Note: the PDK is modified. The flow below ran on IHP SG13G2 with a modified .lib file, in which the cells' delays, pin capacitances and power were randomly rescaled. The results are therefore not those of the original IHP SG13G2. The other PDK files (.lef, .gds, wire RC) are unchanged.

`config.mk`:
```
export PLATFORM = ihp-sg13g2
export DESIGN_NAME = cnn_conv_layer_sequencer
export DESIGN_NICKNAME = d
export VERILOG_FILES = /design/src/rtl/cnn_conv_pkg.sv /design/src/rtl/cnn_stream_fwd.sv /design/src/rtl/cnn_conv_layer_sequencer.sv
export SDC_FILE = /design/constraint.sdc
export NUM_CORES = 1
export LEC_CHECK = 0
export BUFFER_PORTS_ARGS = -buffer_cell sg13g2_buf_2
export CELL_PAD_IN_SITES_DETAIL_PLACEMENT = 0
export CELL_PAD_IN_SITES_GLOBAL_PLACEMENT = 1
export CORE_MARGIN = 20
export CORE_UTILIZATION = 40
export DETAILED_ROUTE_END_ITERATION = 10
export LIB_FILES = /design/modified/sg13g2_stdcell_typ_1p20V_25C.lib
export PLACE_DENSITY = 0.82
export SYNTH_ARGS = -nofsm -noshare
export SYNTH_HDL_FRONTEND = slang
export SYNTH_HIERARCHICAL = 1
export SYNTH_SLANG_ARGS = --single-unit
```
`constraint.sdc`:
```
create_clock -name clk -period 2.8 [get_ports clk]
set_clock_uncertainty 0.15 [all_clocks]
set_input_delay 0.28 -clock clk [delete_from_list [all_inputs] [get_ports clk]]
set_output_delay 0.28 -clock clk [all_outputs]
set_load 0.005 [all_outputs]
```
`src/rtl/cnn_conv_pkg.sv`:
```
// rtl/cnn_conv_pkg.sv - Shared state enum and layer-size helpers for the conv layer family
package cnn_conv_pkg;

  typedef enum logic [2:0] {
    ST_IDLE,
    ST_LOAD_W,
    ST_STREAM,
    ST_DRAIN,
    ST_DONE
  } seq_state_e;

  function automatic int unsigned weight_num(input int unsigned cin, input int unsigned cout,
                                             input int unsigned k);
    return cin * cout * k * k;
  endfunction

  function automatic int unsigned pixel_num(input int unsigned cin, input int unsigned w,
                                            input int unsigned h);
    return cin * w * h;
  endfunction

  function automatic int unsigned out_num(input int unsigned cout, input int unsigned w,
                                          input int unsigned h);
    return cout * w * h;
  endfunction

  // Counter width able to index 0..n-1, never below one bit
  function automatic int unsigned cnt_width(input int unsigned n);
    return (n > 1) ? $clog2(n) : 1;
  endfunction

endpackage

```
`src/rtl/cnn_stream_fwd.sv`:
```
// rtl/cnn_stream_fwd.sv - One-cycle slice from a valid/ready source to a valid-only sink
module cnn_stream_fwd #(
  parameter int DATA_WIDTH = 32
) (
  input  logic                  clk_i,
  input  logic                  resetn_i,
  input  logic                  s_tvalid_i,
  input  logic                  s_tready_i,
  input  logic [DATA_WIDTH-1:0] s_tdata_i,
  output logic                  m_tvalid_o,
  output logic [DATA_WIDTH-1:0] m_tdata_o
);

  logic                  tvalid_q;
  logic [DATA_WIDTH-1:0] tdata_q;

  always_ff @(posedge clk_i) begin
    if (!resetn_i) begin
      tvalid_q <= 1'b0;
      tdata_q  <= '0;
    end else begin
      tvalid_q <= s_tvalid_i & s_tready_i;
      if (s_tvalid_i & s_tready_i) tdata_q <= s_tdata_i;
    end
  end

  assign m_tvalid_o = tvalid_q;
  assign m_tdata_o  = tdata_q;

endmodule

```
`src/rtl/cnn_conv_layer_sequencer.sv`:
```
// rtl/cnn_conv_layer_sequencer.sv - Layer sequencer: weight load, pixel stream, output drain
module cnn_conv_layer_sequencer
  import cnn_conv_pkg::*;
#(
  parameter int DATA_WIDTH      = 32,
  parameter int IMAGE_WIDTH     = 612,
  parameter int IMAGE_HEIGHT    = 612,
  parameter int CHANNEL_NUM_IN  = 64,
  parameter int CHANNEL_NUM_OUT = 64,
  parameter int KERNEL          = 3,
  parameter int DRAIN_TIMEOUT   = 4096
) (
  input  logic                                 clk,
  input  logic                                 reset,
  input  logic                                 start,
  input  logic                                 abort,
  input  logic                                 src_w_valid,
  input  logic [DATA_WIDTH-1:0]                src_w_data,
  output logic                                 src_w_ready,
  input  logic                                 src_px_valid,
  input  logic [DATA_WIDTH-1:0]                src_px_data,
  output logic                                 src_px_ready,
  output logic                                 conv_valid_weight_in,
  output logic [DATA_WIDTH-1:0]                conv_weight_in,
  output logic                                 conv_valid_in,
  output logic [DATA_WIDTH-1:0]                conv_pxl_in,
  input  logic                                 conv_valid_out,
  output logic                                 busy,
  output logic                                 done,
  output logic                                 error,
  output logic [cnt_width(CHANNEL_NUM_IN)-1:0] cur_ch
);

  localparam int unsigned WN     = weight_num(CHANNEL_NUM_IN, CHANNEL_NUM_OUT, KERNEL);
  localparam int unsigned ON     = out_num(CHANNEL_NUM_OUT, IMAGE_WIDTH, IMAGE_HEIGHT);
  localparam int unsigned WI_W   = cnt_width(WN);
  localparam int unsigned COL_W  = cnt_width(IMAGE_WIDTH);
  localparam int unsigned ROW_W  = cnt_width(IMAGE_HEIGHT);
  localparam int unsigned CH_W   = cnt_width(CHANNEL_NUM_IN);
  localparam int unsigned OUT_W  = cnt_width(ON + 1);
  localparam int unsigned IDLE_W = cnt_width(DRAIN_TIMEOUT + 1);

  localparam logic [WI_W-1:0]   W_LAST   = WI_W'(WN - 1);
  localparam logic [COL_W-1:0]  COL_LAST = COL_W'(IMAGE_WIDTH - 1);
  localparam logic [ROW_W-1:0]  ROW_LAST = ROW_W'(IMAGE_HEIGHT - 1);
  localparam logic [CH_W-1:0]   CH_LAST  = CH_W'(CHANNEL_NUM_IN - 1);
  localparam logic [OUT_W-1:0]  OUT_FULL = OUT_W'(ON);
  localparam logic [IDLE_W-1:0] IDLE_MAX = IDLE_W'(DRAIN_TIMEOUT);

  seq_state_e        state_q, state_d;
  logic [WI_W-1:0]   w_idx_q, w_idx_d;
  logic [COL_W-1:0]  col_q, col_d;
  logic [ROW_W-1:0]  row_q, row_d;
  logic [CH_W-1:0]   ch_q, ch_d;
  logic [OUT_W-1:0]  out_cnt_q, out_cnt_d;
  logic [IDLE_W-1:0] idle_q, idle_d;
  logic              error_q, error_d;
  logic              w_fire, px_fire, clr;

  assign src_w_ready  = (state_q == ST_LOAD_W);
  assign src_px_ready = (state_q == ST_STREAM);
  assign busy         = (state_q == ST_LOAD_W) || (state_q == ST_STREAM) || (state_q == ST_DRAIN);
  assign done         = (state_q == ST_DONE);
  assign error        = error_q;
  assign cur_ch       = ch_q;
  assign w_fire       = src_w_valid & src_w_ready;
  assign px_fire      = src_px_valid & src_px_ready;

  always_comb begin
    state_d   = state_q;
    w_idx_d   = w_idx_q;
    col_d     = col_q;
    row_d     = row_q;
    ch_d      = ch_q;
    out_cnt_d = out_cnt_q;
    idle_d    = idle_q;
    error_d   = error_q;
    clr       = 1'b0;

    // Strobes past OUT_NUM saturate rather than wrap
    if ((state_q == ST_STREAM || state_q == ST_DRAIN) && conv_valid_out && out_cnt_q != OUT_FULL)
      out_cnt_d = out_cnt_q + 1'b1;

    unique case (state_q)
      ST_IDLE: if (start) begin
        state_d = ST_LOAD_W;
        error_d = 1'b0;
        clr     = 1'b1;
      end
      ST_LOAD_W: if (w_fire) begin
        if (w_idx_q == W_LAST) state_d = ST_STREAM;
        else w_idx_d = w_idx_q + 1'b1;
      end
      ST_STREAM: if (px_fire) begin
        if (col_q != COL_LAST) col_d = col_q + 1'b1;
        else begin
          col_d = '0;
          if (row_q != ROW_LAST) row_d = row_q + 1'b1;
          else begin
            row_d = '0;
            if (ch_q != CH_LAST) ch_d = ch_q + 1'b1;
            else begin
              ch_d    = '0;
              idle_d  = '0;
              state_d = ST_DRAIN;
            end
          end
        end
      end
      ST_DRAIN: begin
        // idle_q holds the number of cycles elapsed since the last strobe
        idle_d = conv_valid_out ? IDLE_W'(1) : idle_q + 1'b1;
        if (out_cnt_d == OUT_FULL) state_d = ST_DONE;
        else if (!conv_valid_out && (idle_q + 1'b1) == IDLE_MAX) begin
          state_d = ST_DONE;
          error_d = 1'b1;
        end
      end
      ST_DONE: begin
        state_d = ST_IDLE;
        clr     = 1'b1;
      end
      default: state_d = ST_IDLE;
    endcase

    if (abort) begin
      state_d = ST_IDLE;
      clr     = 1'b1;
      if (busy) error_d = 1'b1;
    end

    if (clr) begin
      w_idx_d   = '0;
      col_d     = '0;
      row_d     = '0;
      ch_d      = '0;
      out_cnt_d = '0;
      idle_d    = '0;
    end
  end

  always_ff @(posedge clk) begin
    if (!reset) begin
      state_q   <= ST_IDLE;
      w_idx_q   <= '0;
      col_q     <= '0;
      row_q     <= '0;
      ch_q      <= '0;
      out_cnt_q <= '0;
      idle_q    <= '0;
      error_q   <= 1'b0;
    end else begin
      state_q   <= state_d;
      w_idx_q   <= w_idx_d;
      col_q     <= col_d;
      row_q     <= row_d;
      ch_q      <= ch_d;
      out_cnt_q <= out_cnt_d;
      idle_q    <= idle_d;
      error_q   <= error_d;
    end
  end

  cnn_stream_fwd #(.DATA_WIDTH(DATA_WIDTH)) u_w_fwd (
    .clk_i     (clk),
    .resetn_i  (reset),
    .s_tvalid_i(src_w_valid),
    .s_tready_i(src_w_ready),
    .s_tdata_i (src_w_data),
    .m_tvalid_o(conv_valid_weight_in),
    .m_tdata_o (conv_weight_in)
  );

  cnn_stream_fwd #(.DATA_WIDTH(DATA_WIDTH)) u_px_fwd (
    .clk_i     (clk),
    .resetn_i  (reset),
    .s_tvalid_i(src_px_valid),
    .s_tready_i(src_px_ready),
    .s_tdata_i (src_px_data),
    .m_tvalid_o(conv_valid_in),
    .m_tdata_o (conv_pxl_in)
  );

endmodule

```
`ihp-sg13g2_excerpts/config.mk`:
```
# Excerpt of ihp-sg13g2/config.mk
# The design's config.mk overrides what is set with ?=.
export DONT_USE_CELLS += \
sg13g2_lgcp_1 \
sg13g2_sighold \
sg13g2_slgcp_1 \
sg13g2_dfrbp_2
export CORE_MARGIN ?= 17.5
export PLACE_DENSITY ?= 0.65
export MIN_ROUTING_LAYER    ?= Metal2
export MAX_ROUTING_LAYER    ?= Metal5
```
`ihp-sg13g2_excerpts/tech.lef`:
```
# Excerpt of ihp-sg13g2/lef/sg13g2_tech.lef
LAYER Metal1
  TYPE ROUTING ;
  DIRECTION HORIZONTAL ;
  PITCH 0.42 ;
  WIDTH 0.16 ;
END Metal1
LAYER Metal2
  TYPE ROUTING ;
  DIRECTION VERTICAL ;
  PITCH 0.48 ;
  WIDTH 0.20 ;
END Metal2
LAYER Metal3
  TYPE ROUTING ;
  DIRECTION HORIZONTAL ;
  PITCH 0.42 ;
  WIDTH 0.20 ;
END Metal3
LAYER Metal4
  TYPE ROUTING ;
  DIRECTION VERTICAL ;
  PITCH 0.48 ;
  WIDTH 0.20 ;
END Metal4
LAYER Metal5
  TYPE ROUTING ;
  DIRECTION HORIZONTAL ;
  PITCH 0.42 ;
  WIDTH 0.20 ;
END Metal5
# Excerpt of ihp-sg13g2/lef/sg13g2_stdcell.lef
SITE CoreSite
  CLASS CORE ;
  SIZE 0.48 BY 3.78 ;
END CoreSite
```
`ihp-sg13g2_excerpts/setRC.tcl`:
```
# Excerpt of ihp-sg13g2/setRC.tcl
# Resistance in kohm and capacitance in pF, per um of wire. Final timing uses extracted values instead.
set_layer_rc -layer Metal2 -resistance 2.53519E-03 -capacitance 1.69121E-04
set_layer_rc -layer Metal3 -resistance 1.54329E-03 -capacitance 1.82832E-04
set_layer_rc -layer Metal4 -resistance 6.31424E-04 -capacitance 1.66454E-04
set_layer_rc -layer Metal5 -resistance 6.84051E-04 -capacitance 8.57431E-05
set_wire_rc -signal -resistance 2.07259E-03 -capacitance 1.73072E-04
set_wire_rc -clock -resistance 2.48603E-03 -capacitance 1.44812E-04
```
`ihp-sg13g2_excerpts/modified/cells.lib`:
```
/* modified .lib (not the original values) */
/* An excerpt, not the whole library; the values are the modified ones that the flow read. It holds,
   for a selection of cell families, the type with the most total area after synthesis. It also
   covers part of the worst setup path after synthesis. Some of that path's arcs have their delay
   table, with only the index points near the path's slews and loads. The other tables are samples,
   cut to their first index points. Other cells, attributes and tables are omitted. */
/* /design/modified/sg13g2_stdcell_typ_1p20V_25C.lib (modified) */
library (sg13g2_stdcell_typ_1p20V_25C) {
  delay_model : table_lookup;
  capacitive_load_unit (1,pf);
  leakage_power_unit : "1pW";
  time_unit : "1ns";
  voltage_unit : "1V";
  input_threshold_pct_fall : 50;
  input_threshold_pct_rise : 50;
  nom_voltage : 1.2;
  output_threshold_pct_fall : 50;
  output_threshold_pct_rise : 50;
  slew_lower_threshold_pct_fall : 20;
  slew_lower_threshold_pct_rise : 20;
  slew_upper_threshold_pct_fall : 80;
  slew_upper_threshold_pct_rise : 80;
  power_lut_template (POWER_7x7ds1) {
    variable_1 : input_transition_time;
    variable_2 : total_output_net_capacitance;
  }
  lu_table_template (TIMING_DELAY_7x7ds1) {
    variable_1 : input_net_transition;
    variable_2 : total_output_net_capacitance;
  }
  power_lut_template (passive_POWER_7x1ds1) {
    variable_1 : input_transition_time;
  }
  cell (sg13g2_a21oi_1) {
    area : 9.072;
    cell_leakage_power : 201.48;
    pin (Y) {
      direction : "output";
      function : "!((A1*A2)+B1)";
    }
    pin (A1) {
      direction : "input";
      capacitance : 0.00259197;
      rise_capacitance : 0.00256789;
      fall_capacitance : 0.00261605;
    }
    pin (A2) {
      direction : "input";
      capacitance : 0.00262256;
      rise_capacitance : 0.00266241;
      fall_capacitance : 0.00258272;
    }
    pin (B1) {
      direction : "input";
      capacitance : 0.00247533;
      rise_capacitance : 0.00253597;
      fall_capacitance : 0.0024147;
    }
  }
  cell (sg13g2_a21oi_2) {
    area : 14.5152;
    pin (Y) {
      direction : "output";
      function : "!((A1*A2)+B1)";
      timing () {
        related_pin : "A2";
        timing_sense : negative_unate;
        timing_type : combinational;
        cell_rise (TIMING_DELAY_7x7ds1) {
          index_1 ("0.0186, 0.0966, 0.174");
          index_2 ("0.001, 0.0468");
          values ( \
            "0.033657, 0.122577", \
            "0.0518421, 0.144445", \
            "0.0623932, 0.162816" \
          );
        }
      }
    }
    pin (A1) {
      direction : "input";
      capacitance : 0.00499921;
      rise_capacitance : 0.00495197;
      fall_capacitance : 0.00504645;
    }
    pin (A2) {
      direction : "input";
      capacitance : 0.00522904;
      rise_capacitance : 0.00530737;
      fall_capacitance : 0.00515071;
    }
    pin (B1) {
      direction : "input";
      capacitance : 0.00485049;
      rise_capacitance : 0.00497222;
      fall_capacitance : 0.00472876;
    }
  }
  cell (sg13g2_and2_1) {
    area : 9.072;
    cell_leakage_power : 148.619;
    pin (X) {
      direction : "output";
      function : "(A*B)";
      timing () {
        related_pin : "A";
        timing_sense : positive_unate;
        timing_type : combinational;
        cell_rise (TIMING_DELAY_7x7ds1) {
          index_1 ("0.0186, 0.0966");
          index_2 ("0.001, 0.0234, 0.039");
          values ( \
            "0.0556899, 0.113469, 0.150179", \
            "0.0827292, 0.141326, 0.177972" \
          );
        }
      }
    }
    pin (A) {
      direction : "input";
      capacitance : 0.0029748;
      rise_capacitance : 0.00297691;
      fall_capacitance : 0.00297267;
    }
    pin (B) {
      direction : "input";
      capacitance : 0.00296726;
      rise_capacitance : 0.00302971;
      fall_capacitance : 0.00290481;
    }
  }
  cell (sg13g2_buf_1) {
    area : 7.2576;
    cell_leakage_power : 111.42;
    pin (X) {
      direction : "output";
      function : "A";
    }
    pin (A) {
      direction : "input";
      capacitance : 0.00224076;
      rise_capacitance : 0.0022698;
      fall_capacitance : 0.00221171;
    }
  }
  cell (sg13g2_buf_4) {
    area : 14.5152;
    pin (X) {
      direction : "output";
      function : "A";
      timing () {
        related_pin : "A";
        timing_sense : positive_unate;
        timing_type : combinational;
        cell_fall (TIMING_DELAY_7x7ds1) {
          index_1 ("0.0186, 0.0966");
          index_2 ("0.001, 0.0936");
          values ( \
            "0.0412134, 0.0835864", \
            "0.0658978, 0.108936" \
          );
        }
      }
    }
    pin (A) {
      direction : "input";
      capacitance : 0.00366513;
      rise_capacitance : 0.00382061;
      fall_capacitance : 0.00350966;
    }
  }
  cell (sg13g2_dfrbpq_1) {
    area : 48.9888;
    cell_leakage_power : 576.883;
    pin (Q) {
      direction : "output";
      function : "IQ";
      timing () {
        related_pin : "CLK";
        timing_sense : non_unate;
        timing_type : rising_edge;
        cell_rise (TIMING_DELAY_7x7ds1) {
          index_1 ("0.0186, 0.0966, 0.174");
          index_2 ("0.001, 0.0234, 0.039");
          values ( \
            "0.154749, 0.21934, 0.262223", \
            "0.191944, 0.257105, 0.300103", \
            "0.217356, 0.282398, 0.325384" \
          );
        }
      }
    }
    pin (CLK) {
      direction : "input";
      capacitance : 0.00282507;
      rise_capacitance : 0.00302874;
      fall_capacitance : 0.00258746;
      internal_power () {
        rise_power (passive_POWER_7x1ds1) {
          index_1 ("0.0186, 0.0966, 0.174");
          values ( \
            "0.0117096, 0.0113001, 0.0113281" \
          );
        }
      }
    }
    pin (D) {
      direction : "input";
      capacitance : 0.00144801;
      rise_capacitance : 0.00143772;
      fall_capacitance : 0.00145831;
    }
    pin (RESET_B) {
      direction : "input";
      capacitance : 0.00518839;
      rise_capacitance : 0.00519852;
      fall_capacitance : 0.00517995;
    }
    ff (IQ,IQN) {
      clear : "RESET_B'";
      clocked_on : "CLK";
      next_state : "D";
    }
  }
  cell (sg13g2_inv_1) {
    area : 5.4432;
    cell_leakage_power : 68.0435;
    pin (Y) {
      direction : "output";
      function : "!(A)";
      timing () {
        related_pin : "A";
        timing_sense : negative_unate;
        timing_type : combinational;
        cell_rise (TIMING_DELAY_7x7ds1) {
          index_1 ("0.0186, 0.0966, 0.174");
          index_2 ("0.001, 0.0234");
          values ( \
            "0.0224155, 0.0925376", \
            "0.0434184, 0.138843", \
            "0.0539106, 0.175523" \
          );
        }
      }
    }
    pin (A) {
      direction : "input";
      capacitance : 0.0031542;
      rise_capacitance : 0.00321112;
      fall_capacitance : 0.00309728;
    }
  }
  cell (sg13g2_mux2_1) {
    area : 18.144;
    cell_leakage_power : 216.778;
    pin (X) {
      direction : "output";
      function : "(!S*A0)+(S*A1)";
      timing () {
        related_pin : "A0";
        timing_sense : positive_unate;
        timing_type : combinational;
        cell_rise (TIMING_DELAY_7x7ds1) {
          index_1 ("0.0186, 0.0966");
          index_2 ("0.001, 0.0234, 0.039");
          values ( \
            "0.0458799, 0.0868911, 0.112669", \
            "0.0665036, 0.107708, 0.133542" \
          );
        }
      }
    }
    pin (A0) {
      direction : "input";
      capacitance : 0.00214102;
      rise_capacitance : 0.00217372;
      fall_capacitance : 0.00210832;
    }
    pin (A1) {
      direction : "input";
      capacitance : 0.00222115;
      rise_capacitance : 0.00225371;
      fall_capacitance : 0.00218859;
    }
    pin (S) {
      direction : "input";
      capacitance : 0.00388874;
      rise_capacitance : 0.00392437;
      fall_capacitance : 0.0038531;
    }
  }
  cell (sg13g2_nand3_1) {
    area : 9.072;
    pin (Y) {
      direction : "output";
      function : "!(A*B*C)";
      timing () {
        related_pin : "C";
        timing_sense : negative_unate;
        timing_type : combinational;
        cell_fall (TIMING_DELAY_7x7ds1) {
          index_1 ("0.174, 0.3294");
          index_2 ("0.001, 0.0234");
          values ( \
            "0.0669256, 0.167623", \
            "0.0825768, 0.197937" \
          );
        }
      }
    }
    pin (A) {
      direction : "input";
      capacitance : 0.00273578;
      rise_capacitance : 0.00276995;
      fall_capacitance : 0.00270161;
    }
    pin (B) {
      direction : "input";
      capacitance : 0.00285902;
      rise_capacitance : 0.00295916;
      fall_capacitance : 0.00275887;
    }
    pin (C) {
      direction : "input";
      capacitance : 0.00283021;
      rise_capacitance : 0.00294524;
      fall_capacitance : 0.00271519;
    }
  }
  cell (sg13g2_nand3b_1) {
    area : 12.7008;
    pin (Y) {
      direction : "output";
      function : "!(!A_N*B*C)";
      timing () {
        related_pin : "B";
        timing_sense : negative_unate;
        timing_type : combinational;
        cell_fall (TIMING_DELAY_7x7ds1) {
          index_1 ("0.0186, 0.0966");
          index_2 ("0.001, 0.0234");
          values ( \
            "0.0376751, 0.128921", \
            "0.0542887, 0.151379" \
          );
        }
      }
    }
    pin (A_N) {
      direction : "input";
      capacitance : 0.00211143;
      rise_capacitance : 0.00213989;
      fall_capacitance : 0.00208296;
    }
    pin (B) {
      direction : "input";
      capacitance : 0.00282444;
      rise_capacitance : 0.00292485;
      fall_capacitance : 0.00272401;
    }
    pin (C) {
      direction : "input";
      capacitance : 0.00284035;
      rise_capacitance : 0.00295559;
      fall_capacitance : 0.0027251;
    }
  }
  cell (sg13g2_nand4_1) {
    area : 10.8864;
    cell_leakage_power : 179.481;
    pin (Y) {
      direction : "output";
      function : "!(A*B*C*D)";
      internal_power () {
        related_pin : "D";
        rise_power (POWER_7x7ds1) {
          index_1 ("0.0186, 0.0966, 0.174");
          index_2 ("0.001, 0.0234, 0.039");
          values ( \
            "0.00379747, 0.00373647, 0.00373212", \
            "0.00346848, 0.00360111, 0.00351814", \
            "0.00350531, 0.00351055, 0.00355173" \
          );
        }
      }
    }
    pin (A) {
      direction : "input";
      capacitance : 0.00272748;
      rise_capacitance : 0.00275735;
      fall_capacitance : 0.0026976;
    }
    pin (B) {
      direction : "input";
      capacitance : 0.00285982;
      rise_capacitance : 0.00295163;
      fall_capacitance : 0.00276801;
    }
    pin (C) {
      direction : "input";
      capacitance : 0.00287762;
      rise_capacitance : 0.0029815;
      fall_capacitance : 0.00277373;
    }
    pin (D) {
      direction : "input";
      capacitance : 0.00284937;
      rise_capacitance : 0.00296521;
      fall_capacitance : 0.00273355;
    }
  }
  cell (sg13g2_nor2_1) {
    area : 7.2576;
    cell_leakage_power : 97.0205;
    pin (Y) {
      direction : "output";
      function : "!(A+B)";
    }
    pin (A) {
      direction : "input";
      capacitance : 0.00346638;
      rise_capacitance : 0.00343389;
      fall_capacitance : 0.00349887;
    }
    pin (B) {
      direction : "input";
      capacitance : 0.00332773;
      rise_capacitance : 0.00341176;
      fall_capacitance : 0.00324369;
    }
  }
  cell (sg13g2_nor4_2) {
    area : 21.7728;
    pin (Y) {
      direction : "output";
      function : "!(A+B+C+D)";
      timing () {
        related_pin : "C";
        timing_sense : negative_unate;
        timing_type : combinational;
        cell_rise (TIMING_DELAY_7x7ds1) {
          index_1 ("0.0186, 0.0966");
          index_2 ("0.001, 0.0468");
          values ( \
            "0.100639, 0.403157", \
            "0.126682, 0.431892" \
          );
        }
      }
    }
    pin (A) {
      direction : "input";
      capacitance : 0.00656512;
      rise_capacitance : 0.00648928;
      fall_capacitance : 0.00664096;
    }
    pin (B) {
      direction : "input";
      capacitance : 0.00651756;
      rise_capacitance : 0.00649778;
      fall_capacitance : 0.00653733;
    }
    pin (C) {
      direction : "input";
      capacitance : 0.00646615;
      rise_capacitance : 0.00649817;
      fall_capacitance : 0.00643413;
    }
    pin (D) {
      direction : "input";
      capacitance : 0.00630873;
      rise_capacitance : 0.0065193;
      fall_capacitance : 0.00609816;
    }
  }
  cell (sg13g2_o21ai_1) {
    area : 9.072;
    cell_leakage_power : 136.771;
    pin (Y) {
      direction : "output";
      function : "!((A1+A2)*B1)";
      timing () {
        related_pin : "A1";
        timing_sense : negative_unate;
        timing_type : combinational;
        cell_rise (TIMING_DELAY_7x7ds1) {
          index_1 ("0.0186, 0.0966, 0.174");
          index_2 ("0.001, 0.0234");
          values ( \
            "0.05481, 0.183374", \
            "0.0781856, 0.209946", \
            "0.0933849, 0.232687" \
          );
        }
      }
      internal_power () {
        related_pin : "B1";
        rise_power (POWER_7x7ds1) {
          index_1 ("0.0186, 0.0966, 0.174");
          index_2 ("0.001, 0.0234, 0.039");
          values ( \
            "0.00239933, 0.00312693, 0.00311613", \
            "0.00218205, 0.00279254, 0.00284775", \
            "0.00239212, 0.0025876, 0.00278078" \
          );
        }
      }
    }
    pin (A1) {
      direction : "input";
      capacitance : 0.00323669;
      rise_capacitance : 0.00332561;
      fall_capacitance : 0.00314776;
    }
    pin (A2) {
      direction : "input";
      capacitance : 0.00320698;
      rise_capacitance : 0.00338644;
      fall_capacitance : 0.00302751;
    }
    pin (B1) {
      direction : "input";
      capacitance : 0.00308124;
      rise_capacitance : 0.00316764;
      fall_capacitance : 0.00299485;
    }
  }
  cell (sg13g2_or2_1) {
    area : 9.072;
    cell_leakage_power : 106.852;
    pin (X) {
      direction : "output";
      function : "(A+B)";
      timing () {
        related_pin : "B";
        timing_sense : positive_unate;
        timing_type : combinational;
        cell_fall (TIMING_DELAY_7x7ds1) {
          index_1 ("0.0186, 0.0966, 0.174");
          index_2 ("0.001, 0.0234");
          values ( \
            "0.0885968, 0.155319", \
            "0.121516, 0.18913", \
            "0.144864, 0.214038" \
          );
        }
      }
    }
    pin (A) {
      direction : "input";
      capacitance : 0.00199969;
      rise_capacitance : 0.00199203;
      fall_capacitance : 0.00200733;
    }
    pin (B) {
      direction : "input";
      capacitance : 0.00186067;
      rise_capacitance : 0.00190266;
      fall_capacitance : 0.00181867;
    }
  }
  cell (sg13g2_tiehi) {
    area : 7.2576;
    cell_leakage_power : 62.7114;
    pin (L_HI) {
      direction : "output";
      function : "1";
    }
  }
  cell (sg13g2_xor2_1) {
    area : 14.5152;
    cell_leakage_power : 186.665;
    pin (X) {
      direction : "output";
      function : "(A^B)";
      timing () {
        related_pin : "A";
        timing_sense : non_unate;
        timing_type : combinational;
        cell_rise (TIMING_DELAY_7x7ds1) {
          index_1 ("0.0186, 0.0966, 0.174");
          index_2 ("0.001, 0.0234, 0.039");
          values ( \
            "0.0393466, 0.127747, 0.188292", \
            "0.0585175, 0.149924, 0.210666", \
            "0.0702495, 0.168592, 0.229843" \
          );
        }
      }
    }
    pin (A) {
      direction : "input";
      capacitance : 0.00672197;
      rise_capacitance : 0.00680197;
      fall_capacitance : 0.00664195;
    }
    pin (B) {
      direction : "input";
      capacitance : 0.00600866;
      rise_capacitance : 0.00610362;
      fall_capacitance : 0.00591371;
    }
  }
}
```
(results with the modified .lib)
==> After elaboration in Yosys (flattened, before gate mapping) <==
Cells that the tools add are included.
{ "op_classes": {"n_addsub": 6, "n_mul": 0, "div_mod_pow": 0, "n_lt_le_gt_ge": 0, "eq_ne": 19, "shift": 0, "n_mux": 29, "bitwise_logic": 6, "reduce_logical": 17} }
{ "op_table": {"columns": ["op", "n"], "rows": [
  ["13-bit 2-to-1 mux", 5],
  ["3-bit 2-to-1 mux", 9],
  ["13-bit case mux with 2 select lines", 1],
  ["25-bit by 1-bit adder with 25-bit output, second input constant", 1],
  ["25-bit == test, second input constant", 1],
  ["25-bit 2-to-1 mux", 1],
  ["25-bit != test, second input constant", 1],
  ["10-bit by 1-bit adder with 10-bit output, second input constant", 2],
  ["10-bit 2-to-1 mux", 2],
  ["10-bit != test, second input constant", 2],
  ["16-bit by 1-bit adder with 16-bit output, second input constant", 1],
  ["16-bit == test, second input constant", 1],
  ["2-bit != test, second input constant", 7],
  ["13-bit by 1-bit adder with 13-bit output, second input constant", 1],
  ["13-bit == test, second input constant", 1],
  ["3-bit case mux with 4 select lines", 1],
  ["8-bit AND reduction", 1],
  ["1-bit 2-to-1 mux", 7],
  ["6-bit by 1-bit adder with 6-bit output, second input constant", 1],
  ["3-bit by 2-bit == test with 1-bit output, second input constant", 2],
  ["6-bit 2-to-1 mux", 1],
  ["6-bit != test, second input constant", 1],
  ["3-bit AND reduction", 2],
  ["5-bit AND reduction", 1],
  ["other kinds (14)", 24]
]} }
{ "totals": {"regBits": 150, "latch_bits": 0, "ram_bits": 0, "rom_bits": 0, "out_inout_bits": 77, "mem_count": 0} }

==> Longest topological paths before layout <==
{ "depth": {"depth_word": 10, "ltp_mapped": 9, "depth_no_buf": 6} }

==> Hierarchy <==
The synthesis kept the hierarchy.
{ "by_module_without_submodules": {"columns": ["mod", "n_inst", "cells_each", "area_per_inst_um2"], "rows": [
  ["cnn_conv_layer_sequencer", 1, 508, 8322.6],
  ["cnn_stream_fwd", 2, 151, 2830.5]
]} }

==> Worst setup path before layout <==
Ideal clock, no wire load.
{ "synth_path": {"path_kind": "in2reg", "from": "input conv_valid_out", "to": "register out_cnt_q[22]", "t_arrival_ns": 1.068, "path_slack_ns": 1.466, "stages": 7, "n_path_buf": 1, "cell_sequence": "nand3b_1 > buf_4 > or4_1 > nor4_2 > nand3_1 > or2_1 > a21oi_2"} }
{ "synth_between": {"elab_chain_cells": 3} }
{ "synth_lines": {"columns": ["element", "line", "source"], "rows": [
  ["start, declared", "cnn_conv_layer_sequencer.sv:27", "input logic conv_valid_out,"],
  ["1-bit logical AND (2 in a row)", "cnn_conv_layer_sequencer.sv:81", "if ((state_q == ST_STREAM || state_q == ST_DRAIN) && conv_valid_out && out_cnt_q != OUT_FULL)"],
  ["25-bit 2-to-1 mux", "cnn_conv_layer_sequencer.sv:81", null],
  ["end signal, assigned", "cnn_conv_layer_sequencer.sv:158", "out_cnt_q <= out_cnt_d;"],
  ["end, declared", "cnn_conv_layer_sequencer.sv:55", "logic [OUT_W-1:0] out_cnt_q, out_cnt_d;"]
]} }
Every way passes these cells.
A chain may end at the register's enable or synchronous reset.

==> Worst setup path after layout <==
{ "layout_path": {"from": "register state_q[2]", "to": "register u_w_fwd.tvalid_q (netlist: u_w_fwd/m_tvalid_o)"} }
{ "layout_between": {"elab_chain_cells": 2} }
{ "layout_lines": {"columns": ["element", "line", "source"], "rows": [
  ["start, declared", "cnn_conv_layer_sequencer.sv:50", "seq_state_e state_q, state_d;"],
  ["start signal, assigned", "cnn_conv_layer_sequencer.sv:153", "state_q <= state_d;"],
  ["3-bit by 1-bit == test with 1-bit output", "cnn_conv_layer_sequencer.sv:60", "assign src_w_ready = (state_q == ST_LOAD_W);"],
  ["1-bit bitwise AND", "cnn_stream_fwd.sv:22", "tvalid_q <= s_tvalid_i & s_tready_i;"],
  ["end signal, assigned", "cnn_stream_fwd.sv:22", null],
  ["end, declared", "cnn_stream_fwd.sv:14", "logic tvalid_q;"]
]} }
Every way passes these cells.

==> Cells and area after synthesis, for the excerpt's cell types <==
{ "synth_cells_by_type": {"columns": ["cell_type", "n", "area_um2"], "rows": [
  ["dfrbpq_1", 150, 7348.3],
  ["nand4_1", 78, 849.1],
  ["o21ai_1", 83, 753.0],
  ["nor2_1", 95, 689.5],
  ["xor2_1", 32, 464.5],
  ["buf_1", 45, 326.6],
  ["nand3_1", 26, 235.9],
  ["a21oi_1", 24, 217.7],
  ["nor4_2", 6, 130.6],
  ["inv_1", 20, 108.9],
  ["and2_1", 11, 99.8],
  ["nand3b_1", 7, 88.9],
  ["or2_1", 7, 63.5],
  ["buf_4", 2, 29.0],
  ["tiehi", 3, 21.8],
  ["mux2_1", 1, 18.1],
  ["a21oi_2", 1, 14.5],
  ["types not in the excerpt (19)", 219, 2523.8],
  ["total", 810, 13983.5]
]} }

==> Slew, load and delay along the worst setup path after synthesis <==
Ideal clock, no wire load.
{ "synth_path_start": {"path_kind": "in2reg", "input_arrival_ns": 0.2800} }
{ "synth_path_arcs": {"columns": ["cell_type", "arc", "edges", "input_slew_ns", "fanout", "output_load_pF", "arc_delay_ns"], "rows": [
  ["nand3b_1", "B -> Y", "rise -> fall", 0.0000, 1, 0.0035, 0.0438],
  ["buf_4", "A -> X", "fall -> fall", 0.0381, 5, 0.0145, 0.0536],
  ["or4_1", "A -> X", "fall -> fall", 0.0177, 2, 0.0082, 0.2206],
  ["nor4_2", "C -> Y", "fall -> rise", 0.0606, 5, 0.0178, 0.2260],
  ["nand3_1", "C -> Y", "rise -> fall", 0.2314, 2, 0.0045, 0.0894],
  ["or2_1", "B -> X", "fall -> fall", 0.0536, 1, 0.0052, 0.1158],
  ["a21oi_2", "A2 -> Y", "fall -> rise", 0.0358, 1, 0.0014, 0.0385]
]} }
{ "synth_capture": {"t_arrival_ns": 1.0677, "required_ns": 2.5336, "path_slack_ns": 1.4659} }

(results with the modified .lib)
==> results_dict.tcl <==
set metrics [dict create \
    outcome "finished, violations left" \
    violated_checks "max-fanout violations" \
    pin_count 148 \
    via_count_of_the_first_global_routing_pass 6566 \
    hold_depth 3 \
    whs_endpoint "u_w_fwd/m_tdata_o[22]" \
    achievable-frequency_ghz 0.613 \
    synth_top_flop_cell "sg13g2_dfrbpq_1" \
    timing_max_transition_violations_final 0 \
    setup_crit_end_kind "register" \
    count_of_warnings_emitted_by_yosys 5 \
    core_region_area_um2 33900 \
    timing.critical_path.slowest_cell_delay_ps 370 \
    place_area_um2 15900 \
    via_count_of_the_routed_design 6354 \
    first_pass_grt_wire_length_um 41400 \
    cts_htree_levels 5 \
    netlist_instances 810 \
    holdCritStartpoint "src_w_data[22]" \
    drv_cap 0 \
    die_w_um 227 \
    worst-path-buf-inv 2 \
    r2r_setup_slack_ps 1170 \
    postSynthRegisterBits 150 \
    relSlewSlack_pct 82.9 \
    worst_reg2reg_endpoint "u_w_fwd/m_tvalid_o" \
    detailed_route_drc_error_count 0 \
    cts_inserted_buffers 49 \
    number_of_nets_in_the_layout 1253 \
    cellPowerDensity_nw_per_um2 353 \
    period_needed_ps 1630 \
    total_leakage_power_nw 1200 \
    clk-insertion-delay-late_ps 230 \
    area_delta_synth_final_pct 28.1 \
    cts_tree "done" \
    firstDrtPassIters 4 \
    setup.worst_path.start "state_q[2]" \
    rr_worst_depth 6 \
    routability_congestion 0.576 \
    synth.top_cells.by_area "sg13g2_dfrbpq_1, sg13g2_nand4_1, sg13g2_o21ai_1, sg13g2_nand2_1, sg13g2_nor2_1" \
    synth_sequential_area_ratio_pct 52.5 \
    finalCritPeriodShare_pct 58.2 \
    synth_largest_type_area_fraction_pct 52.5 \
    antenna_violating_nets_post_route 0 \
    portBuffers 147 \
    grt_max_degree 17 \
    postCtsSetupRepairBufs 0 \
    cp_slowest_cell "sg13g2_nor2_1" \
    vias_per_cell 5.34 \
    timing.setup.critical_path_class "register to register" \
    setup_viol 0 \
    clkTransAtPathRegs_ps 20 \
    fin_tns_setup_ps 0 \
    postRouteWirelength_um 26500 \
    critPathTopFamily "simple AND/OR/NAND/NOR gates" \
    die_area_um2 51500 \
    crit_required_ps 2760 \
    worstPathArrival_ps 1590 \
    rsz_0062_raised_after_global_routing "false" \
    design_area_final_um2 17900 \
    synthDominantAreaCellType "sg13g2_dfrbpq_1" \
    post_cts_resized 0 \
    antenna_cells_inserted 0 \
    share_of_final_layout_standard_cells_stronger_than_drive_strength_1_pct 17.4 \
    postCtsHoldBufs 8 \
    drt-initial-drc-count 230 \
    grt_use_total_pct 6.79 \
    die-height_um 227 \
    number_of_buffers_between_clock_root_and_the_deepest_sink 3 \
    syn-mean-instance-area_um2 17.3 \
    detail_route.wl_per_cell_um 22.3 \
    placement_rows 48 \
    finalHoldViolCount 0 \
    critPathLaunchType "register" \
    worstSetupPathDepth 6 \
    root_buf_cell "sg13g2_buf_8" \
    rr_startpoint "state_q[2]" \
    total_power_mw 6.33 \
    antenna_found_initial 0 \
    grt_remaining_overflow 0 \
    synth.lib_cells_used.distinct 36 \
    dp_hpwl_um 20300 \
    holdCritPathClass "primary input to register" \
    clock_sinks 150 \
    max_fanout_violation_count 1 \
    finish.utilization_pct 52.9 \
    timing_worst_slew_pin_value_ps 428 \
    initial_utilization_pct 41.3 \
    well_tap_count 0 \
    crit_path_max_fanout 8 \
    layout.filler_cells 1901 \
    critical_path.cell_chain "or2_1 -> nor2_1 -> and2_1 -> buf_1 -> buf_1 -> and2_1" \
    synthesis.area_um2 14000 \
    power.ir.vdd_worst_mv 6.99 \
]
[cell usage after synthesis, types with 12 or more instances]
master and count:
sg13g2_nand2_1 96, sg13g2_a21oi_1 24, sg13g2_buf_8 12, sg13g2_nor2_1 95
sg13g2_buf_1 45, sg13g2_inv_1 20, sg13g2_xnor2_1 31, sg13g2_dfrbpq_1 150
sg13g2_o21ai_1 83, sg13g2_nor3_1 23, sg13g2_xor2_1 32, sg13g2_nand4_1 78
sg13g2_nand3_1 26
[state kept, by name, summed over array words and instances (netlist names), 3 cells and up]
register / flops
col_q: 10
cur_ch: 6
idle_q: 13
out_cnt_q: 25
row_q: 10
state_q: 3
u_px_fwd/m_tdata_o: 32
u_w_fwd/m_tdata_o: 32
w_idx_q: 16
[metrics by stage]
step                setup slack (ps)  hold WS [ps]  instances
floorplan                       1470          97.6        957
global placement                1250           104       1103
detailed placement              1150           108       1103
CTS                             1140         0.761       1170
global route                    1020          1.19       1190
finish                          1170          30.4       1190
[layer usage]
metal | global-route usage (%) | vias up | part of all wire [%] | wire [um]
Metal1 | - | 3504 | - | -
Metal2 | 15.5 | 2788 | 50 | 13300
Metal3 | 12.0 | 60 | 49 | 13000
Metal4 | 0 | 2 | 0.91 | 241
Metal5 | 0 | - | 0.015 | 4
[cell type report]
class | count | area, um2 | area share [%]
sequential | 150 | 7350 | 41.0
clock buffer | 49 | 1500 | 8.40
timing repair buffer | 243 | 2280 | 12.8
tie | 150 | 1090 | 6.08
inverter | 20 | 109 | 0.608
multi-input combinational | 568 | 5520 | 30.8
clock inverter | 10 | 54.4 | 0.304
[worst reg2reg max path, delay by kind of cell (launching register included)]
kind | cells | stage delay [ps]
buf+inv | 2 | 250
flops | 1 | 240
simple gates | 4 | 870
[report_power, final]
part,internal (mW),switching (mW)
clock network,2.29,0.737
registers,3.10,0.00425
logic,0.0932,0.0949
total,5.49,0.837
[how the worst max path moves through the flow]
| stage | end | slack (ps) |
|---|---|---|
| 2_1_floorplan | out_cnt_q[22] | 1470 |
| 3_3_place_gp | u_w_fwd/m_tvalid_o | 1250 |
| 3_5_place_dp | u_w_fwd/m_tvalid_o | 1150 |
| 4_1_cts | u_w_fwd/m_tvalid_o | 1140 |
| 5_1_grt | u_w_fwd/m_tvalid_o | 1020 |
| 6_report | u_w_fwd/m_tvalid_o | 1170 |
[cell usage in the layout (no fill, tap or decap), types with 9 or more instances in the layout]
cell type             synthesis  routed
sg13g2_a21oi_1               24      24
sg13g2_and2_1                11      11
sg13g2_buf_1                 45      68
sg13g2_buf_16                 7      16
sg13g2_buf_2                  3     147
sg13g2_buf_8                 12      33
sg13g2_dfrbpq_1             150     150
sg13g2_dlygate4sd3_1          0      28
sg13g2_inv_1                 20      30
sg13g2_nand2_1               96      96
sg13g2_nand3_1               26      26
sg13g2_nand4_1               78      78
sg13g2_nor2_1                95      95
sg13g2_nor3_1                23      23
sg13g2_nor4_1                 9       9
sg13g2_o21ai_1               83      83
sg13g2_tiehi                  3     150
sg13g2_xnor2_1               31      31
sg13g2_xor2_1                32      32
[logic make-up after synthesis]
group	after synthesis	synth area share, %
buffers and inverters	89	7.81
XOR/XNOR	63	6.54
AND/OR/NAND/NOR	392	25.4
flip-flops	150	52.5
other	3	0.156
multiplexers	1	0.130
AO/OA/AOI/OAI	112	7.41
(Power assumes the default switching activity.)
